`src/rtl/keyboard_ps2_pkg.sv`:
```
// Shared definitions for the PS/2 keyboard receiver.
//   - ps2_state_t      : frame FSM state encoding
//   - DEFAULT_*        : default filter length and frame timeout
//   - KEY_*            : Hack key codes for the non-printable keys (128..152)
//   - SC_EXTEND/BREAK  : scancode prefix bytes
//   - odd_ones()       : odd-parity test over data byte + parity bit
package keyboard_ps2_pkg;

    typedef enum logic [1:0] {
        IDLE   = 2'd0,
        DATA   = 2'd1,
        PARITY = 2'd2,
        STOP   = 2'd3
    } ps2_state_t;

    localparam int DEFAULT_FILTER_LEN = 4;
    localparam int DEFAULT_TIMEOUT    = 50000;

    localparam logic [15:0] KEY_NEWLINE   = 16'd128;
    localparam logic [15:0] KEY_BACKSPACE = 16'd129;
    localparam logic [15:0] KEY_LEFT      = 16'd130;
    localparam logic [15:0] KEY_UP        = 16'd131;
    localparam logic [15:0] KEY_RIGHT     = 16'd132;
    localparam logic [15:0] KEY_DOWN      = 16'd133;
    localparam logic [15:0] KEY_HOME      = 16'd134;
    localparam logic [15:0] KEY_END       = 16'd135;
    localparam logic [15:0] KEY_PGUP      = 16'd136;
    localparam logic [15:0] KEY_PGDN      = 16'd137;
    localparam logic [15:0] KEY_INSERT    = 16'd138;
    localparam logic [15:0] KEY_DELETE    = 16'd139;
    localparam logic [15:0] KEY_ESC       = 16'd140;
    localparam logic [15:0] KEY_F1        = 16'd141;  // F1..F12 are 141..152

    localparam logic [7:0] SC_EXTEND = 8'hE0;
    localparam logic [7:0] SC_BREAK  = 8'hF0;

    // True when the 9 bits (data + parity) carry an odd number of ones.
    function automatic logic odd_ones(input logic [8:0] bits);
        return ^bits;
    endfunction

endpackage

```
`src/rtl/keyboard_ps2_to_hack.sv`:
```
// Combinational scancode (set 2) to Hack key-code translation.
// Ports:
//   extended : 1 when the code was preceded by the E0 prefix
//   code     : 8-bit scancode
//   hack     : 16-bit Hack key code, 0 when the key is not mapped
//   valid    : 1 when the key is mapped
module ps2_to_hack
    import keyboard_ps2_pkg::*;
(
    input  logic        extended,
    input  logic [7:0]  code,
    output logic [15:0] hack,
    output logic        valid
);

    always_comb begin
        // NOTE: default every output first so no path through the case can infer a latch.
        hack = '0;
        if (extended) begin
            case (code)
                8'h6B:   hack = KEY_LEFT;
                8'h75:   hack = KEY_UP;
                8'h74:   hack = KEY_RIGHT;
                8'h72:   hack = KEY_DOWN;
                8'h6C:   hack = KEY_HOME;
                8'h69:   hack = KEY_END;
                8'h7D:   hack = KEY_PGUP;
                8'h7A:   hack = KEY_PGDN;
                8'h70:   hack = KEY_INSERT;
                8'h71:   hack = KEY_DELETE;
                default: hack = '0;
            endcase
        end else begin
            case (code)
                // letters A..Z
                8'h1C: hack = 16'd65;  8'h32: hack = 16'd66;  8'h21: hack = 16'd67;
                8'h23: hack = 16'd68;  8'h24: hack = 16'd69;  8'h2B: hack = 16'd70;
                8'h34: hack = 16'd71;  8'h33: hack = 16'd72;  8'h43: hack = 16'd73;
                8'h3B: hack = 16'd74;  8'h42: hack = 16'd75;  8'h4B: hack = 16'd76;
                8'h3A: hack = 16'd77;  8'h31: hack = 16'd78;  8'h44: hack = 16'd79;
                8'h4D: hack = 16'd80;  8'h15: hack = 16'd81;  8'h2D: hack = 16'd82;
                8'h1B: hack = 16'd83;  8'h2C: hack = 16'd84;  8'h3C: hack = 16'd85;
                8'h2A: hack = 16'd86;  8'h1D: hack = 16'd87;  8'h22: hack = 16'd88;
                8'h35: hack = 16'd89;  8'h1A: hack = 16'd90;
                // digits 0..9
                8'h45: hack = 16'd48;  8'h16: hack = 16'd49;  8'h1E: hack = 16'd50;
                8'h26: hack = 16'd51;  8'h25: hack = 16'd52;  8'h2E: hack = 16'd53;
                8'h36: hack = 16'd54;  8'h3D: hack = 16'd55;  8'h3E: hack = 16'd56;
                8'h46: hack = 16'd57;
                // control keys
                8'h29: hack = 16'd32;
                8'h5A: hack = KEY_NEWLINE;
                8'h66: hack = KEY_BACKSPACE;
                8'h76: hack = KEY_ESC;
                // function keys F1..F12
                8'h05: hack = KEY_F1;
                8'h06: hack = KEY_F1 + 16'd1;
                8'h04: hack = KEY_F1 + 16'd2;
                8'h0C: hack = KEY_F1 + 16'd3;
                8'h03: hack = KEY_F1 + 16'd4;
                8'h0B: hack = KEY_F1 + 16'd5;
                8'h83: hack = KEY_F1 + 16'd6;
                8'h0A: hack = KEY_F1 + 16'd7;
                8'h01: hack = KEY_F1 + 16'd8;
                8'h09: hack = KEY_F1 + 16'd9;
                8'h78: hack = KEY_F1 + 16'd10;
                8'h07: hack = KEY_F1 + 16'd11;
                default: hack = '0;
            endcase
        end
        // No mapped key translates to 0, so a zero result means "unmapped".
        valid = (hack != '0);
    end

endmodule

```
`src/rtl/keyboard_ps2.sv`:
```
// PS/2 keyboard receiver producing the Hack keyboard register value.
// Ports:
//   clk       : master clock, all state on its rising edge
//   reset     : synchronous active-high reset
//   ps2_clk   : asynchronous PS/2 device clock
//   ps2_data  : asynchronous PS/2 device data
//   kbd_out   : Hack code of the currently held key, 0 when none
//   frame_err : one-cycle pulse when a frame is discarded (bad parity/stop, timeout)
module keyboard_ps2
    import keyboard_ps2_pkg::*;
#(
    parameter int FILTER_LEN = DEFAULT_FILTER_LEN,
    parameter int TIMEOUT    = DEFAULT_TIMEOUT
) (
    input  logic        clk,
    input  logic        reset,
    input  logic        ps2_clk,
    input  logic        ps2_data,
    output logic [15:0] kbd_out,
    output logic        frame_err
);

    localparam int FW = (FILTER_LEN > 1) ? $clog2(FILTER_LEN + 1) : 1;
    localparam int TW = $clog2(TIMEOUT + 1);
    localparam logic [FW-1:0] FILT_LAST = FW'(FILTER_LEN - 1);
    localparam logic [TW-1:0] TO_LAST   = TW'(TIMEOUT - 1);

    // ---------------------------------------------------------------
    // Two-flop synchronizers; the bus idles high.
    // ---------------------------------------------------------------
    logic [1:0] clk_sync;
    logic [1:0] data_sync;

    always_ff @(posedge clk) begin
        // NOTE: sequential state uses non-blocking assignments so every flop samples pre-edge values.
        if (reset) begin
            clk_sync  <= 2'b11;
            data_sync <= 2'b11;
        end else begin
            clk_sync  <= {clk_sync[0], ps2_clk};
            data_sync <= {data_sync[0], ps2_data};
        end
    end

    wire ps2_clk_s  = clk_sync[1];
    wire ps2_data_s = data_sync[1];

    // ---------------------------------------------------------------
    // Glitch filter: the level flips only on the FILTER_LEN-th
    // consecutive sample that disagrees with it. fall is a registered
    // one-cycle strobe for each accepted 1->0 transition.
    // ---------------------------------------------------------------
    logic          filt_level;
    logic [FW-1:0] filt_cnt;
    logic          fall;

    always_ff @(posedge clk) begin
        if (reset) begin
            filt_level <= 1'b1;
            filt_cnt   <= '0;
            fall       <= 1'b0;
        end else begin
            fall <= 1'b0;
            if (ps2_clk_s != filt_level) begin
                if (filt_cnt == FILT_LAST) begin
                    filt_level <= ps2_clk_s;
                    filt_cnt   <= '0;
                    fall       <= filt_level;
                end else begin
                    filt_cnt <= filt_cnt + 1'b1;
                end
            end else begin
                filt_cnt <= '0;
            end
        end
    end

    // ---------------------------------------------------------------
    // Frame FSM, prefix flags and held-key tracking
    // ---------------------------------------------------------------
    ps2_state_t    state;
    logic [7:0]    shift_reg;
    logic [2:0]    bit_cnt;
    logic          parity_bit;
    logic          ext_flag;
    logic          brk_flag;
    logic [TW-1:0] to_cnt;
    logic [8:0]    held_key;    // {extended, scancode} of the key in kbd_out

    logic [15:0]   xlate_code;
    logic          xlate_valid;

    ps2_to_hack u_xlate (
        .extended (ext_flag),
        .code     (shift_reg),
        .hack     (xlate_code),
        .valid    (xlate_valid)
    );

    // Evaluated in STOP: ps2_data_s is the stop bit at that point.
    wire frame_ok = odd_ones({shift_reg, parity_bit}) && ps2_data_s;

    always_ff @(posedge clk) begin
        if (reset) begin
            state      <= IDLE;
            shift_reg  <= '0;
            bit_cnt    <= '0;
            parity_bit <= 1'b0;
            ext_flag   <= 1'b0;
            brk_flag   <= 1'b0;
            to_cnt     <= '0;
            held_key   <= '0;
            kbd_out    <= '0;
            frame_err  <= 1'b0;
        end else begin
            frame_err <= 1'b0;
            if (state == IDLE) begin
                to_cnt <= '0;
                if (fall && !ps2_data_s) begin
                    state     <= DATA;
                    bit_cnt   <= '0;
                    shift_reg <= '0;
                end
            end else if (fall) begin
                to_cnt <= '0;
                case (state)
                    DATA: begin
                        shift_reg <= {ps2_data_s, shift_reg[7:1]};
                        bit_cnt   <= bit_cnt + 3'd1;
                        if (bit_cnt == 3'd7)
                            state <= PARITY;
                    end
                    PARITY: begin
                        parity_bit <= ps2_data_s;
                        state      <= STOP;
                    end
                    STOP: begin
                        state <= IDLE;
                        if (!frame_ok) begin
                            frame_err <= 1'b1;
                            ext_flag  <= 1'b0;
                            brk_flag  <= 1'b0;
                        end else if (shift_reg == SC_EXTEND) begin
                            ext_flag <= 1'b1;
                        end else if (shift_reg == SC_BREAK) begin
                            brk_flag <= 1'b1;
                        end else begin
                            ext_flag <= 1'b0;
                            brk_flag <= 1'b0;
                            if (brk_flag) begin
                                // Only releasing the held key clears the output.
                                if (held_key == {ext_flag, shift_reg}) begin
                                    kbd_out  <= '0;
                                    held_key <= '0;
                                end
                            end else if (xlate_valid) begin
                                kbd_out  <= xlate_code;
                                held_key <= {ext_flag, shift_reg};
                            end
                        end
                    end
                    default: state <= IDLE;
                endcase
            end else if (to_cnt == TO_LAST) begin
                state     <= IDLE;
                frame_err <= 1'b1;
                to_cnt    <= '0;
            end else begin
                to_cnt <= to_cnt + 1'b1;
            end
        end
    end

endmodule

```
`config.mk`:
```
export PLATFORM = asap7
export DESIGN_NAME = keyboard_ps2
export DESIGN_NICKNAME = d
export VERILOG_FILES = /design/src/rtl/keyboard_ps2_pkg.sv /design/src/rtl/keyboard_ps2_to_hack.sv /design/src/rtl/keyboard_ps2.sv
export SDC_FILE = /design/constraint.sdc
export NUM_CORES = 1
export LEC_CHECK = 0
export ABC_AREA = 1
export ABC_CLOCK_PERIOD_IN_PS = 370
export BUFFER_PORTS_ARGS = -buffer_cell BUFx2_ASAP7_75t_R
export CORE_MARGIN = 1
export CORE_UTILIZATION = 55
export CORNER = BC
export DETAILED_ROUTE_END_ITERATION = 10
export PLACE_DENSITY = 0.77
export SLEW_MARGIN = 20
export SYNTH_ARGS = -nofsm -noshare
export SYNTH_HDL_FRONTEND = slang
export SYNTH_SLANG_ARGS = --single-unit
export TNS_END_PERCENT = 20
```
`constraint.sdc`:
```
# times in ps, capacitances in fF
create_clock -name clk -period 370 [get_ports clk]
set_clock_uncertainty 5 [all_clocks]
set_input_delay 74 -clock clk [delete_from_list [all_inputs] [get_ports clk]]
set_output_delay 74 -clock clk [all_outputs]
set_load 1 [all_outputs]
```
==> impl_metrics.csv, run 1 <==
group,metric,value,unit
global_routing,track_usage,8.601,%
drt,m4WireLength,93,um
finish,layout_nets,624,
drt,post_drt_wl_per_cell,1.702,um
drt,drt_initial_violations,133,
sta,achievable-frequency,3123,MHz
drt,detail_route.wirelength,1.203,mm
yosys,syn-instance-count,616,
finish,n_fill_cell,666,
yosys,synthesized_area_per_cell,0.1141,um2
worst_setup_path,reg2reg_setup_slack,50,ps
yosys,synth.largest_area_cell,"DFFHQNx1_ASAP7_75t_R",
global_routing,first_global_vias,4505,
worst_setup_path,rr_startpoint,"state[0]$_SDFFE_PP0P_",
finish,synthToLayoutAreaGrowth,4.460,%
global_routing,globalRouteOverflowTotal,0,
clocking,cts_resized,0,
yosys,yosysMostFrequentCell,"NOR2x1_ASAP7_75t_R",
drt,wl_m3,617,um
clocking,count_of_clock_tree_sinks,67,
drt,drtPass1Iterations,3,
drt,total_via_count_after_detailed_routing,4747,
clocking,cts_max_path_buffers,2,
sta,finalHoldViolCount,0,
yosys,synth-async-reset-ratio,0,%
clocking,root_driver,"BUFx4_ASAP7_75t_R",
drt,detail_route.vias_per_cell,6.714,
sta,unrepaired_setup_endpoints_after_global_routing,"no",
die,placementRows,41,
yosys,post_synth_main_area_contributors,"DFFHQNx1_ASAP7_75t_R (28%), NOR2x1_ASAP7_75t_R (11%), OAI21x1_ASAP7_75t_R (8.1%)",
worst_setup_path,crit_path_top_delay_cell,"DFFHQNx1_ASAP7_75t_R",
sta,worst_pin_slew,98.05,ps
pwr,total_leakage_power,0.04864,uW
place,gp_routability_congestion,0.5330,
worst_hold_path,hold_class,"flip-flop to flip-flop",
pwr,ir_drop,4.960,mV
finish,drive_gt1_share,20.64,%
pwr,power.density_cell_area,7936,mW/mm2
place,placedCellCount,691,
place,detailed_place_hpwl,950.1,um
global_routing,pin_count_of_the_biggest_net_entering_global_routing,23,
global_routing,grt_first_pass_wirelength,2.038,mm
drt,route.layer.m2.wl,474,um
worst_setup_path,worst-path-max-fanout,11,
yosys,yosysWarnings,1,
place,buffer_ports.inserted,12,
worst_setup_path,crit_family,"simple AND/OR/NAND/NOR gates",
clocking,path_clk_slew,16,ps
die,die-area,177.0,um2
worst_setup_path,cp_num_cells,9,
clocking,cts_hold_repair.buffers,0,
sta,timing.final.setup_violations,0,
yosys,post_synthesis_cell_area,70.28,um2
worst_setup_path,end_kind,"flip-flop",
sta,layout_setup_ws,49.79,ps
drt,route.detailed.drc,0,
yosys,synth_top_area_share,27.80,%
die,design.core.area,124.3,um2
yosys,synthDistinctLibCells,39,
worst_setup_path,worst_r2r_path_depth,9,
run_status,run_status,"complete, no violations",
sta,finalCriticalPeriod,320.2,ps
clocking,post-cts-setup-buffers,0,
worst_setup_path,path_cells,"INVx3 > OAI21x1 > AOI22x1 > NOR2x1 > INVx1 > OR4x1 > AND2x2 > AO21x1 > AOI21x1",
finish,postLayoutCellArea,73.41,um2
place,placement_stage_cell_area,71.57,um2
drt,highest-signal-layer,"M5",
clocking,clock_latency,46,ps
worst_setup_path,path_class,"flip-flop to flip-flop",
drt,ant_nets,0,
clocking,cts_bufs_inserted,9,
die,die_height,13.30,um
worst_setup_path,crit_path_start_kind,"flip-flop",
worst_setup_path,critical_path_buf_inv_count,2,
yosys,synth.cells.most_frequent,"NOR2x1_ASAP7_75t_R (90), INVx1_ASAP7_75t_R (80), DFFHQNx1_ASAP7_75t_R (67), NAND2x1_ASAP7_75t_R (62), OAI21x1_ASAP7_75t_R (49)",
yosys,yosys_register_bits,67,
yosys,synth.yosys.seq_area_share,27.80,%
worst_hold_path,hold_path_depth,1,
finish,multi_input_area,43.54,um2
worst_setup_path,worst_ep_required_time,402,ps
worst_setup_path,crit_path_start,"state[0]$_SDFFE_PP0P_",
finish,antennaDiodeCount,0,
worst_setup_path,timing.critical_path.arrival,352,ps
place,post-place-ws,53.40,ps
die,dieWidth,13.30,um
sta,setup_tns,0,ps
die,io_pins,21,
job,max_cap_viol_count,0,
worst_setup_path,critPathMaxStageDelay,63,ps
sta,final.period_utilization,86.54,%
sta,max_slew_margin,69.36,%
die,initial_utilization,56.52,%
clocking,count_of_h_tree_levels_built_during_cts,3,
worst_hold_path,worstHoldStart,"data_sync[0]$_SDFF_PP1_",
worst_hold_path,worst_hold_path.endpoint,"data_sync[1]$_SDFF_PP1_",
finish,sequential_cell_area,19.54,um2
yosys,most_used_flip_flop_cell_after_synthesis,"DFFHQNx1_ASAP7_75t_R",
clocking,cts_tree,"done",
sta,final_slew_viol_count,0,
finish,final-instance-count-excl-fill,707,
per-stage QoR:
step	total power [uW]	hold slack, ps	util, %
2_1_floorplan	382.3	25.38	-
3_3_place_gp	380.0	25.80	57.56
3_5_place_dp	381.5	25.59	57.56
4_1_cts	585.6	26.10	59.04
5_1_grt	597.7	26.83	59.04
6_report	582.6	25.05	59.04
logic make-up (layout without fill, tap and decap cells):
logic type      after synthesis  count (layout)  share of synthesized area, %
simple gates                261             261                         35.25
compound gates              148             148                         23.73
buf+inv                     126             128                         10.19
flops                        67              67                         27.80
xor+xnor                     13              13                         2.967
other cells                   1               8                       0.06224
per-layer routing:
layer	vias up	global-route usage [%]
M3	212	17.87
M7	-	0
M4	19	2.059
M5	0	1.902
M6	0	0
M2	2546	19.96
M1	1970	-
cell usage in the layout, fill, tap and decap left out, types with 2 or more instances in the layout:
| master | instances |
|---|---|
| INVx2_ASAP7_75t_R | 11 |
| AO22x1_ASAP7_75t_R | 2 |
| AND4x1_ASAP7_75t_R | 4 |
| BUFx4_ASAP7_75t_R | 9 |
| AND2x2_ASAP7_75t_R | 35 |
| OR2x2_ASAP7_75t_R | 4 |
| AOI221x1_ASAP7_75t_R | 2 |
| XOR2x2_ASAP7_75t_R | 8 |
| AND3x1_ASAP7_75t_R | 27 |
| NOR2x1_ASAP7_75t_R | 90 |
| INVx3_ASAP7_75t_R | 3 |
| OA211x2_ASAP7_75t_R | 4 |
| AO21x1_ASAP7_75t_R | 33 |
| INVx1_ASAP7_75t_R | 80 |
| BUFx4f_ASAP7_75t_R | 2 |
| BUFx12_ASAP7_75t_R | 2 |
| BUFx2_ASAP7_75t_R | 15 |
| NAND2x2_ASAP7_75t_R | 8 |
| AOI21x1_ASAP7_75t_R | 38 |
| AOI22x1_ASAP7_75t_R | 6 |
| OAI21x1_ASAP7_75t_R | 49 |
| OR4x1_ASAP7_75t_R | 8 |
| TIELOx1_ASAP7_75t_R | 8 |
| NOR2x2_ASAP7_75t_R | 5 |
| DFFHQNx1_ASAP7_75t_R | 67 |
| AOI211x1_ASAP7_75t_R | 2 |
| XNOR2x2_ASAP7_75t_R | 5 |
| OA21x2_ASAP7_75t_R | 9 |
| BUFx3_ASAP7_75t_R | 6 |
| NAND2x1_ASAP7_75t_R | 62 |
| AND5x1_ASAP7_75t_R | 3 |
| NAND3x1_ASAP7_75t_R | 10 |
worst register-to-register path, stage delays in order (launching register included):
cell and delay (ps):
DFFHQNx1_ASAP7_75t_R 63, INVx3_ASAP7_75t_R 13, OAI21x1_ASAP7_75t_R 36, AOI22x1_ASAP7_75t_R 25
NOR2x1_ASAP7_75t_R 43, INVx1_ASAP7_75t_R 41, OR4x1_ASAP7_75t_R 39, AND2x2_ASAP7_75t_R 19
AO21x1_ASAP7_75t_R 16, AOI21x1_ASAP7_75t_R 10
area by class of cell:
class | instances | area share (%)
Timing Repair Buffer | 18 | 1.907
Multi-Input combinational cell | 422 | 59.30
Inverter | 94 | 5.938
Clock buffer | 16 | 2.502
Sequential cell | 67 | 26.61
Tap cell | 82 | 3.257
Tie cell | 8 | 0.4767
power breakdown:
| group | internal (uW) | switching [uW] | total (uW) | leakage, uW |
|---|---|---|---|---|
| clock network | 117 | 93.5 | 211 | 0.00145 |
| logic | 27.3 | 46.5 | 73.9 | 0.0363 |
| registers | 284 | 13.7 | 298 | 0.0109 |
how the worst max path moves through the flow:
stage	to	slack, ps
6_report	flip-flop	50
5_1_grt	flip-flop	43
4_1_cts	flip-flop	54
3_5_place_dp	flip-flop	53
3_3_place_gp	flip-flop	59
2_1_floorplan	flip-flop	92
No activity file was read; power rests on OpenSTA's default activity.
==> run 2, diff against run 1 <==
--- a/config.mk
+++ b/config.mk
@@ -12,7 +12,8 @@
 export CORE_UTILIZATION = 55
 export CORNER = BC
 export DETAILED_ROUTE_END_ITERATION = 10
-export PLACE_DENSITY = 0.77
+export PLACE_DENSITY = 0.74
+export REMOVE_ABC_BUFFERS = 1
 export SLEW_MARGIN = 20
 export SYNTH_ARGS = -nofsm -noshare
 export SYNTH_HDL_FRONTEND = slang
==> run 2 against run 1 <==
Routed wire length fell by 1.2%; combinational power barely moved; total power rose by 10%; core utilization rose by 0.46 points; register-to-register slack barely moved; critical path type unchanged; highest routed layer unchanged.
==> impl_metrics.csv, run 2 (synthesis results as in run 1) <==
group,metric,value,unit
clocking,count_of_h_tree_levels_built_during_cts,3,
finish,utilization,59.50,%
worst_hold_path,hold_class,"flip-flop to flip-flop",
worst_setup_path,crit_path_start_kind,"flip-flop",
sta,final_slew_viol_count,0,
drt,ant_nets,0,
die,dieWidth,13.30,um
finish,postLayoutCellArea,73.98,um2
global_routing,pin_count_of_the_biggest_net_entering_global_routing,23,
pwr,power.net_switching,159.6,uW
pwr,clock_power_share,42.0,%
clocking,count_of_clock_tree_sinks,67,
pwr,power.density_cell_area,8673,mW/mm2
pwr,sw_frac_of_total,24.88,%
clocking,cts_resized,0,
worst_setup_path,critPathMaxStageDelay,63,ps
clocking,cts_hold_repair.buffers,0,
worst_setup_path,critical_path_buf_inv_count,2,
worst_setup_path,timing.critical_path.arrival,354,ps
clocking,root_driver,"BUFx4_ASAP7_75t_R",
drt,wl_m3,607,um
global_routing,globalRouteOverflowTotal,0,
pwr,power.sequential.fraction,46.4,%
finish,antennaDiodeCount,0,
sta,timing.final.setup_violations,0,
finish,final_cell_mix,"NOR2x1_ASAP7_75t_R (90), INVx1_ASAP7_75t_R (80), DFFHQNx1_ASAP7_75t_R (67), NAND2x1_ASAP7_75t_R (62), OAI21x1_ASAP7_75t_R (49)",
place,gp_routability_congestion,0.5384,
sta,finalCriticalPeriod,321.4,ps
global_routing,grt_first_pass_wirelength,2.054,mm
global_routing,track_usage,8.718,%
job,max_cap_viol_count,0,
drt,route.layer.m2.wl,463,um
sta,finalHoldViolCount,0,
pwr,ir_drop,7.563,mV
drt,post_drt_wl_per_cell,1.683,um
sta,fin_worst_hold_slack,24.54,ps
die,design.core.area,124.3,um2
finish,drive_gt1_share,20.51,%
finish,synthToLayoutAreaGrowth,5.269,%
clocking,cts_max_path_buffers,2,
place,placement_stage_cell_area,71.57,um2
die,initial_utilization,56.52,%
worst_setup_path,end_kind,"flip-flop",
finish,n_fill_cell,693,
drt,detail_route.wirelength,1.188,mm
finish,layout_nets,624,
finish,layout_commonest_cell,"NOR2x1_ASAP7_75t_R",
clocking,path_clk_slew,17,ps
place,buffer_ports.inserted,12,
drt,drtPass1Iterations,4,
worst_setup_path,worst-path-max-fanout,11,
clocking,cts_bufs_inserted,9,
sta,unrepaired_setup_endpoints_after_global_routing,"no",
die,die_height,13.30,um
drt,highest-signal-layer,"M5",
worst_setup_path,crit_family,"simple AND/OR/NAND/NOR gates",
sta,achievable-frequency,3111,MHz
die,die-area,177.0,um2
clocking,post-cts-setup-buffers,0,
place,detailed_place_hpwl,935.5,um
drt,total_via_count_after_detailed_routing,4718,
die,io_pins,21,
sta,setup_tns,0,ps
clocking,clock_latency,47,ps
worst_setup_path,path_cells,"INVx3 > OAI21x1 > AOI22x1 > NOR2x1 > INVx1 > OR4x1 > AND2x2 > AO21x1 > AOI21x1",
sta,worst_pin_slew,95.73,ps
sta,final.period_utilization,86.87,%
drt,route.detailed.drc,0,
worst_setup_path,path_class,"flip-flop to flip-flop",
clocking,cts_tree,"done",
worst_setup_path,worst_ep_required_time,402,ps
worst_setup_path,crit_path_top_delay_cell,"DFFHQNx1_ASAP7_75t_R",
pwr,power_report.internal_total,481.9,uW
global_routing,first_global_vias,4563,
drt,detail_route.vias_per_cell,6.683,
pwr,logic_pwr_share,11.6,%
drt,drt_initial_violations,82,
die,placementRows,41,
drt,m4WireLength,99,um
pwr,total_leakage_power,0.04935,uW
sta,max_slew_margin,70.08,%
run_status,run_status,"complete, no violations",
run 2: cell types whose count changed in the layout (fill, tap and decap cells not counted):
cell | previous run | this run
BUFx2_ASAP7_75t_R | 15 | 13
INVx3_ASAP7_75t_R | 3 | 4
BUFx4f_ASAP7_75t_R | 2 | 0
BUFx24_ASAP7_75t_R | 0 | 2
run 2: path summary, 6_finish.rpt:
| path | from | end | slack, ps | cells past startpoint |
|---|---|---|---|---|
| setup / recovery | state[0]$_SDFFE_PP0P_ | flip-flop | 49 | 9 |
| hold / removal | clk_sync[0]$_SDFF_PP1_ | clk_sync[1]$_SDFF_PP1_ | 25 | 1 |
| setup reg to reg | state[0]$_SDFFE_PP0P_ | flip-flop | 49 | 9 |
| hold reg to reg | clk_sync[0]$_SDFF_PP1_ | clk_sync[1]$_SDFF_PP1_ | 25 | 1 |
run 2: power groups by stage:
stage / sequential (uW) / clock (uW) / combinational (uW)
floorplan: 307 / 0 / 64.1
global placement: 307 / 0 / 72.3
detailed placement: 308 / 0 / 73.9
CTS: 298 / 274 / 74.1
global route: 298 / 282 / 78.0
finish: 298 / 270 / 74.1
run 2: final cells by class:
class | count | area, um2 | share of cell area [%]
clock buffer | 14 | 2.333 | 3.153
tie | 8 | 0.3499 | 0.4730
tap | 82 | 2.391 | 3.232
inverter | 94 | 4.359 | 5.893
sequential | 67 | 19.54 | 26.41
timing repair buffer | 18 | 1.400 | 1.892
multi-input combinational | 422 | 43.54 | 58.85
clock inverter | 1 | 0.07290 | 0.09854
run 2: layer usage:
layer,vias up,GRT usage (%)
M6,0,0
M7,-,0
M2,2517,20.01
M1,1969,-
M5,0,2.157
M4,20,2.417
M3,212,17.88
run 2: through the flow:
stage	std cells	power [uW]	setup slack (ps)
after floorplan	591	370.9	41.15
after global placement	691	379.7	54.32
after detailed placement	691	381.9	53.19
after CTS	706	645.8	54.45
after global routing	706	658.0	38.03
final	706	641.6	48.56
run 2: worst reg2reg max path, stage delays in order, from the launching register on:
cell and delay (ps):
DFFHQNx1_ASAP7_75t_R 63, INVx3_ASAP7_75t_R 13, OAI21x1_ASAP7_75t_R 35, AOI22x1_ASAP7_75t_R 26, NOR2x1_ASAP7_75t_R 44, INVx1_ASAP7_75t_R 42
OR4x1_ASAP7_75t_R 38, AND2x2_ASAP7_75t_R 19, AO21x1_ASAP7_75t_R 16, AOI21x1_ASAP7_75t_R 9
==> run 3, diff against run 2 <==
--- a/config.mk
+++ b/config.mk
@@ -5,7 +5,6 @@
 export SDC_FILE = /design/constraint.sdc
 export NUM_CORES = 1
 export LEC_CHECK = 0
-export ABC_AREA = 1
 export ABC_CLOCK_PERIOD_IN_PS = 370
 export BUFFER_PORTS_ARGS = -buffer_cell BUFx2_ASAP7_75t_R
 export CORE_MARGIN = 1
==> run 3 against run 2 <==
Cell count shrank 12%; die area shrank 7.0%; core utilization is essentially flat; register-to-register slack gained 3 ps; routed wire length shrank 2.8%; hold slack gained 0.052 ps; via count shrank 0.40%; first-iteration DRC count grew 83%; total power shrank 18%; global-route usage shrank 0.12 points; sequential share of layout area grew 2.5 points; largest power group unchanged; highest routed layer unchanged.
==> impl_metrics.csv, run 3 <==
group,metric,value,unit
run_status,run_status,"complete, no violations",
drt,wl_m3,570,um
clocking,post-cts-setup-buffers,0,
sta,achievable-frequency,3145,MHz
drt,total_via_count_after_detailed_routing,4699,
global_routing,first_global_vias,4067,
global_routing,track_usage,8.602,%
yosys,yosys_register_bits,67,
clocking,path_clk_slew,18,ps
sta,finalCriticalPeriod,318.0,ps
place,detailed_place_hpwl,827.6,um
clocking,count_of_h_tree_levels_built_during_cts,3,
finish,postLayoutCellArea,67.62,um2
global_routing,globalRouteOverflowTotal,0,
drt,post_drt_wl_per_cell,1.863,um
finish,layout_nets,541,
finish,n_fill_cell,617,
worst_setup_path,reg2reg_setup_slack,52,ps
die,dieWidth,12.83,um
drt,drt_initial_violations,150,
die,design.core.area,113.7,um2
pwr,power.density_cell_area,7754,mW/mm2
die,die_height,12.83,um
global_routing,pin_count_of_the_biggest_net_entering_global_routing,33,
finish,layout_commonest_cell,"DFFHQNx1_ASAP7_75t_R",
sta,final.period_utilization,85.95,%
finish,final_cell_mix,"DFFHQNx1_ASAP7_75t_R (67), INVx1_ASAP7_75t_R (52), OR3x1_ASAP7_75t_R (51), NAND2x1_ASAP7_75t_R (47), AND3x1_ASAP7_75t_R (32)",
finish,synthToLayoutAreaGrowth,4.837,%
clocking,cts_max_path_buffers,2,
place,gp_routability_congestion,0.5346,
worst_setup_path,crit_path_start_kind,"flip-flop",
sta,timing.final.setup_violations,0,
sta,unrepaired_setup_endpoints_after_global_routing,"no",
pwr,ir_drop,4.248,mV
global_routing,grt_first_pass_wirelength,1.883,mm
yosys,post_synth_main_area_contributors,"DFFHQNx1_ASAP7_75t_R (30%), OR3x1_ASAP7_75t_R (6.9%), NAND2x1_ASAP7_75t_R (6.4%)",
yosys,synthesized_area_per_cell,0.1192,um2
worst_setup_path,worst_ep_required_time,400,ps
worst_setup_path,path_class,"flip-flop to flip-flop",
clocking,clock_latency,47,ps
worst_hold_path,hold_class,"flip-flop to flip-flop",
pwr,total_leakage_power,0.04622,uW
sta,max_slew_margin,68.64,%
clocking,cts_resized,0,
drt,highest-signal-layer,"M5",
clocking,cts_tree,"done",
yosys,yosysMostFrequentCell,"DFFHQNx1_ASAP7_75t_R",
yosys,post_synthesis_cell_area,64.50,um2
yosys,syn-instance-count,541,
worst_setup_path,worst-path-max-fanout,16,
place,buffer_ports.inserted,12,
place,placement_stage_cell_area,65.48,um2
sta,setup_tns,0,ps
drt,route.layer.m2.wl,472,um
die,initial_utilization,56.72,%
yosys,synth_top_area_share,30.29,%
die,die-area,164.6,um2
finish,drive_gt1_share,28.97,%
finish,multi_input_area,38.71,um2
finish,antennaDiodeCount,0,
drt,detail_route.vias_per_cell,7.579,
die,io_pins,21,
drt,m4WireLength,96,um
finish,sequential_cell_area,19.54,um2
clocking,cts_bufs_inserted,9,
job,max_cap_viol_count,0,
sta,finalHoldViolCount,0,
worst_setup_path,end_kind,"flip-flop",
sta,worst_pin_slew,100.4,ps
die,placementRows,39,
yosys,most_used_flip_flop_cell_after_synthesis,"DFFHQNx1_ASAP7_75t_R",
yosys,synth.yosys.seq_area_share,30.29,%
yosys,yosysWarnings,1,
drt,drtPass1Iterations,3,
drt,route.detailed.drc,0,
worst_setup_path,timing.critical_path.arrival,348,ps
drt,ant_nets,0,
clocking,cts_hold_repair.buffers,0,
clocking,root_driver,"BUFx4_ASAP7_75t_R",
sta,final_slew_viol_count,0,
clocking,count_of_clock_tree_sinks,67,
drt,detail_route.wirelength,1.155,mm
yosys,synth.cells.most_frequent,"DFFHQNx1_ASAP7_75t_R (67), INVx1_ASAP7_75t_R (52), OR3x1_ASAP7_75t_R (51), NAND2x1_ASAP7_75t_R (47), BUFx2_ASAP7_75t_R (40)",
yosys,synth-async-reset-ratio,0,%
yosys,synthDistinctLibCells,37,
yosys,synth.largest_area_cell,"DFFHQNx1_ASAP7_75t_R",
## run 3: cell count changes after synthesis, sizes merged, moves of 14 or more
cell | previous run | this run
NOR2 | 95 | 13
OR3 | 1 | 51
INV | 94 | 55
OAI21 | 49 | 10
NAND2 | 70 | 48
AOI21 | 38 | 19
BUF | 32 | 47
OA211 | 4 | 18
## run 3: area by class of cell
cell class,instances,area share (%)
clock buffers,12,2.695
tie cells,8,0.5175
clock inverters,4,0.4743
well taps,78,3.364
multi-input cells,371,57.24
flip-flops and latches,67,28.89
inverters,55,3.665
repair buffers,25,3.148
## run 3: critical path, cell delays in order, from the launching register on
cell and delay (ps):
DFFHQNx1_ASAP7_75t_R 60, INVx2_ASAP7_75t_R 16, OA211x2_ASAP7_75t_R 42, OAI22x1_ASAP7_75t_R 33, BUFx3_ASAP7_75t_R 30, AND2x2_ASAP7_75t_R 23
OA33x2_ASAP7_75t_R 29, OR2x2_ASAP7_75t_R 17, AND4x1_ASAP7_75t_R 13, OA211x2_ASAP7_75t_R 22, OAI21x1_ASAP7_75t_R 9
## run 3: power breakdown
part           internal (uW)  switching, uW  total, uW
clock network            136            106        242
logic                   2.55           6.72       9.30
registers                272          0.660        273
total                    411            113        524
## run 3: stage by stage
stage / cells / setup WS, ps / utilization, % / power, uW / hold slack [ps]
CTS: 620 / 57.27 / 59.46 / 526.7 / 24.84
floorplan: 501 / 16.06 / - / 287.0 / 25.38
detailed placement: 604 / 54.84 / 57.58 / 292.6 / 26.00
global placement: 604 / 59.38 / 57.58 / 292.5 / 25.60
global route: 620 / 43.50 / 59.46 / 534.0 / 25.99
finish: 620 / 51.99 / 59.46 / 524.3 / 24.59
## run 3: path summary, 6_finish.rpt
| check | startpoint | endpoint | cells after the start |
|---|---|---|---|
| setup / recovery | state[0]$_SDFFE_PP0P_ | flip-flop | 10 |
| hold / removal | data_sync[0]$_SDFF_PP1_ | data_sync[1]$_SDFF_PP1_ | 1 |
| setup reg to reg | state[0]$_SDFFE_PP0P_ | flip-flop | 10 |
| hold reg to reg | data_sync[0]$_SDFF_PP1_ | data_sync[1]$_SDFF_PP1_ | 1 |
## run 3: routing by layer
| layer | GRT usage (%) | vias up |
|---|---|---|
| M1 | - | 1863 |
| M2 | 20.67 | 2559 |
| M3 | 16.63 | 259 |
| M4 | 2.672 | 18 |
| M5 | 1.956 | 0 |
| M6 | 0 | 0 |
| M7 | 0 | - |
## run 3: kinds of logic (layout without fill, tap and decap cells)
family | after synthesis | count (layout) | synth area share [%]
other cells | 1 | 8 | 0.06781
compound gates | 132 | 132 | 23.69
flops | 67 | 67 | 30.29
simple gates | 215 | 215 | 30.36
xor+xnor | 24 | 24 | 5.967
buf+inv | 102 | 96 | 9.629
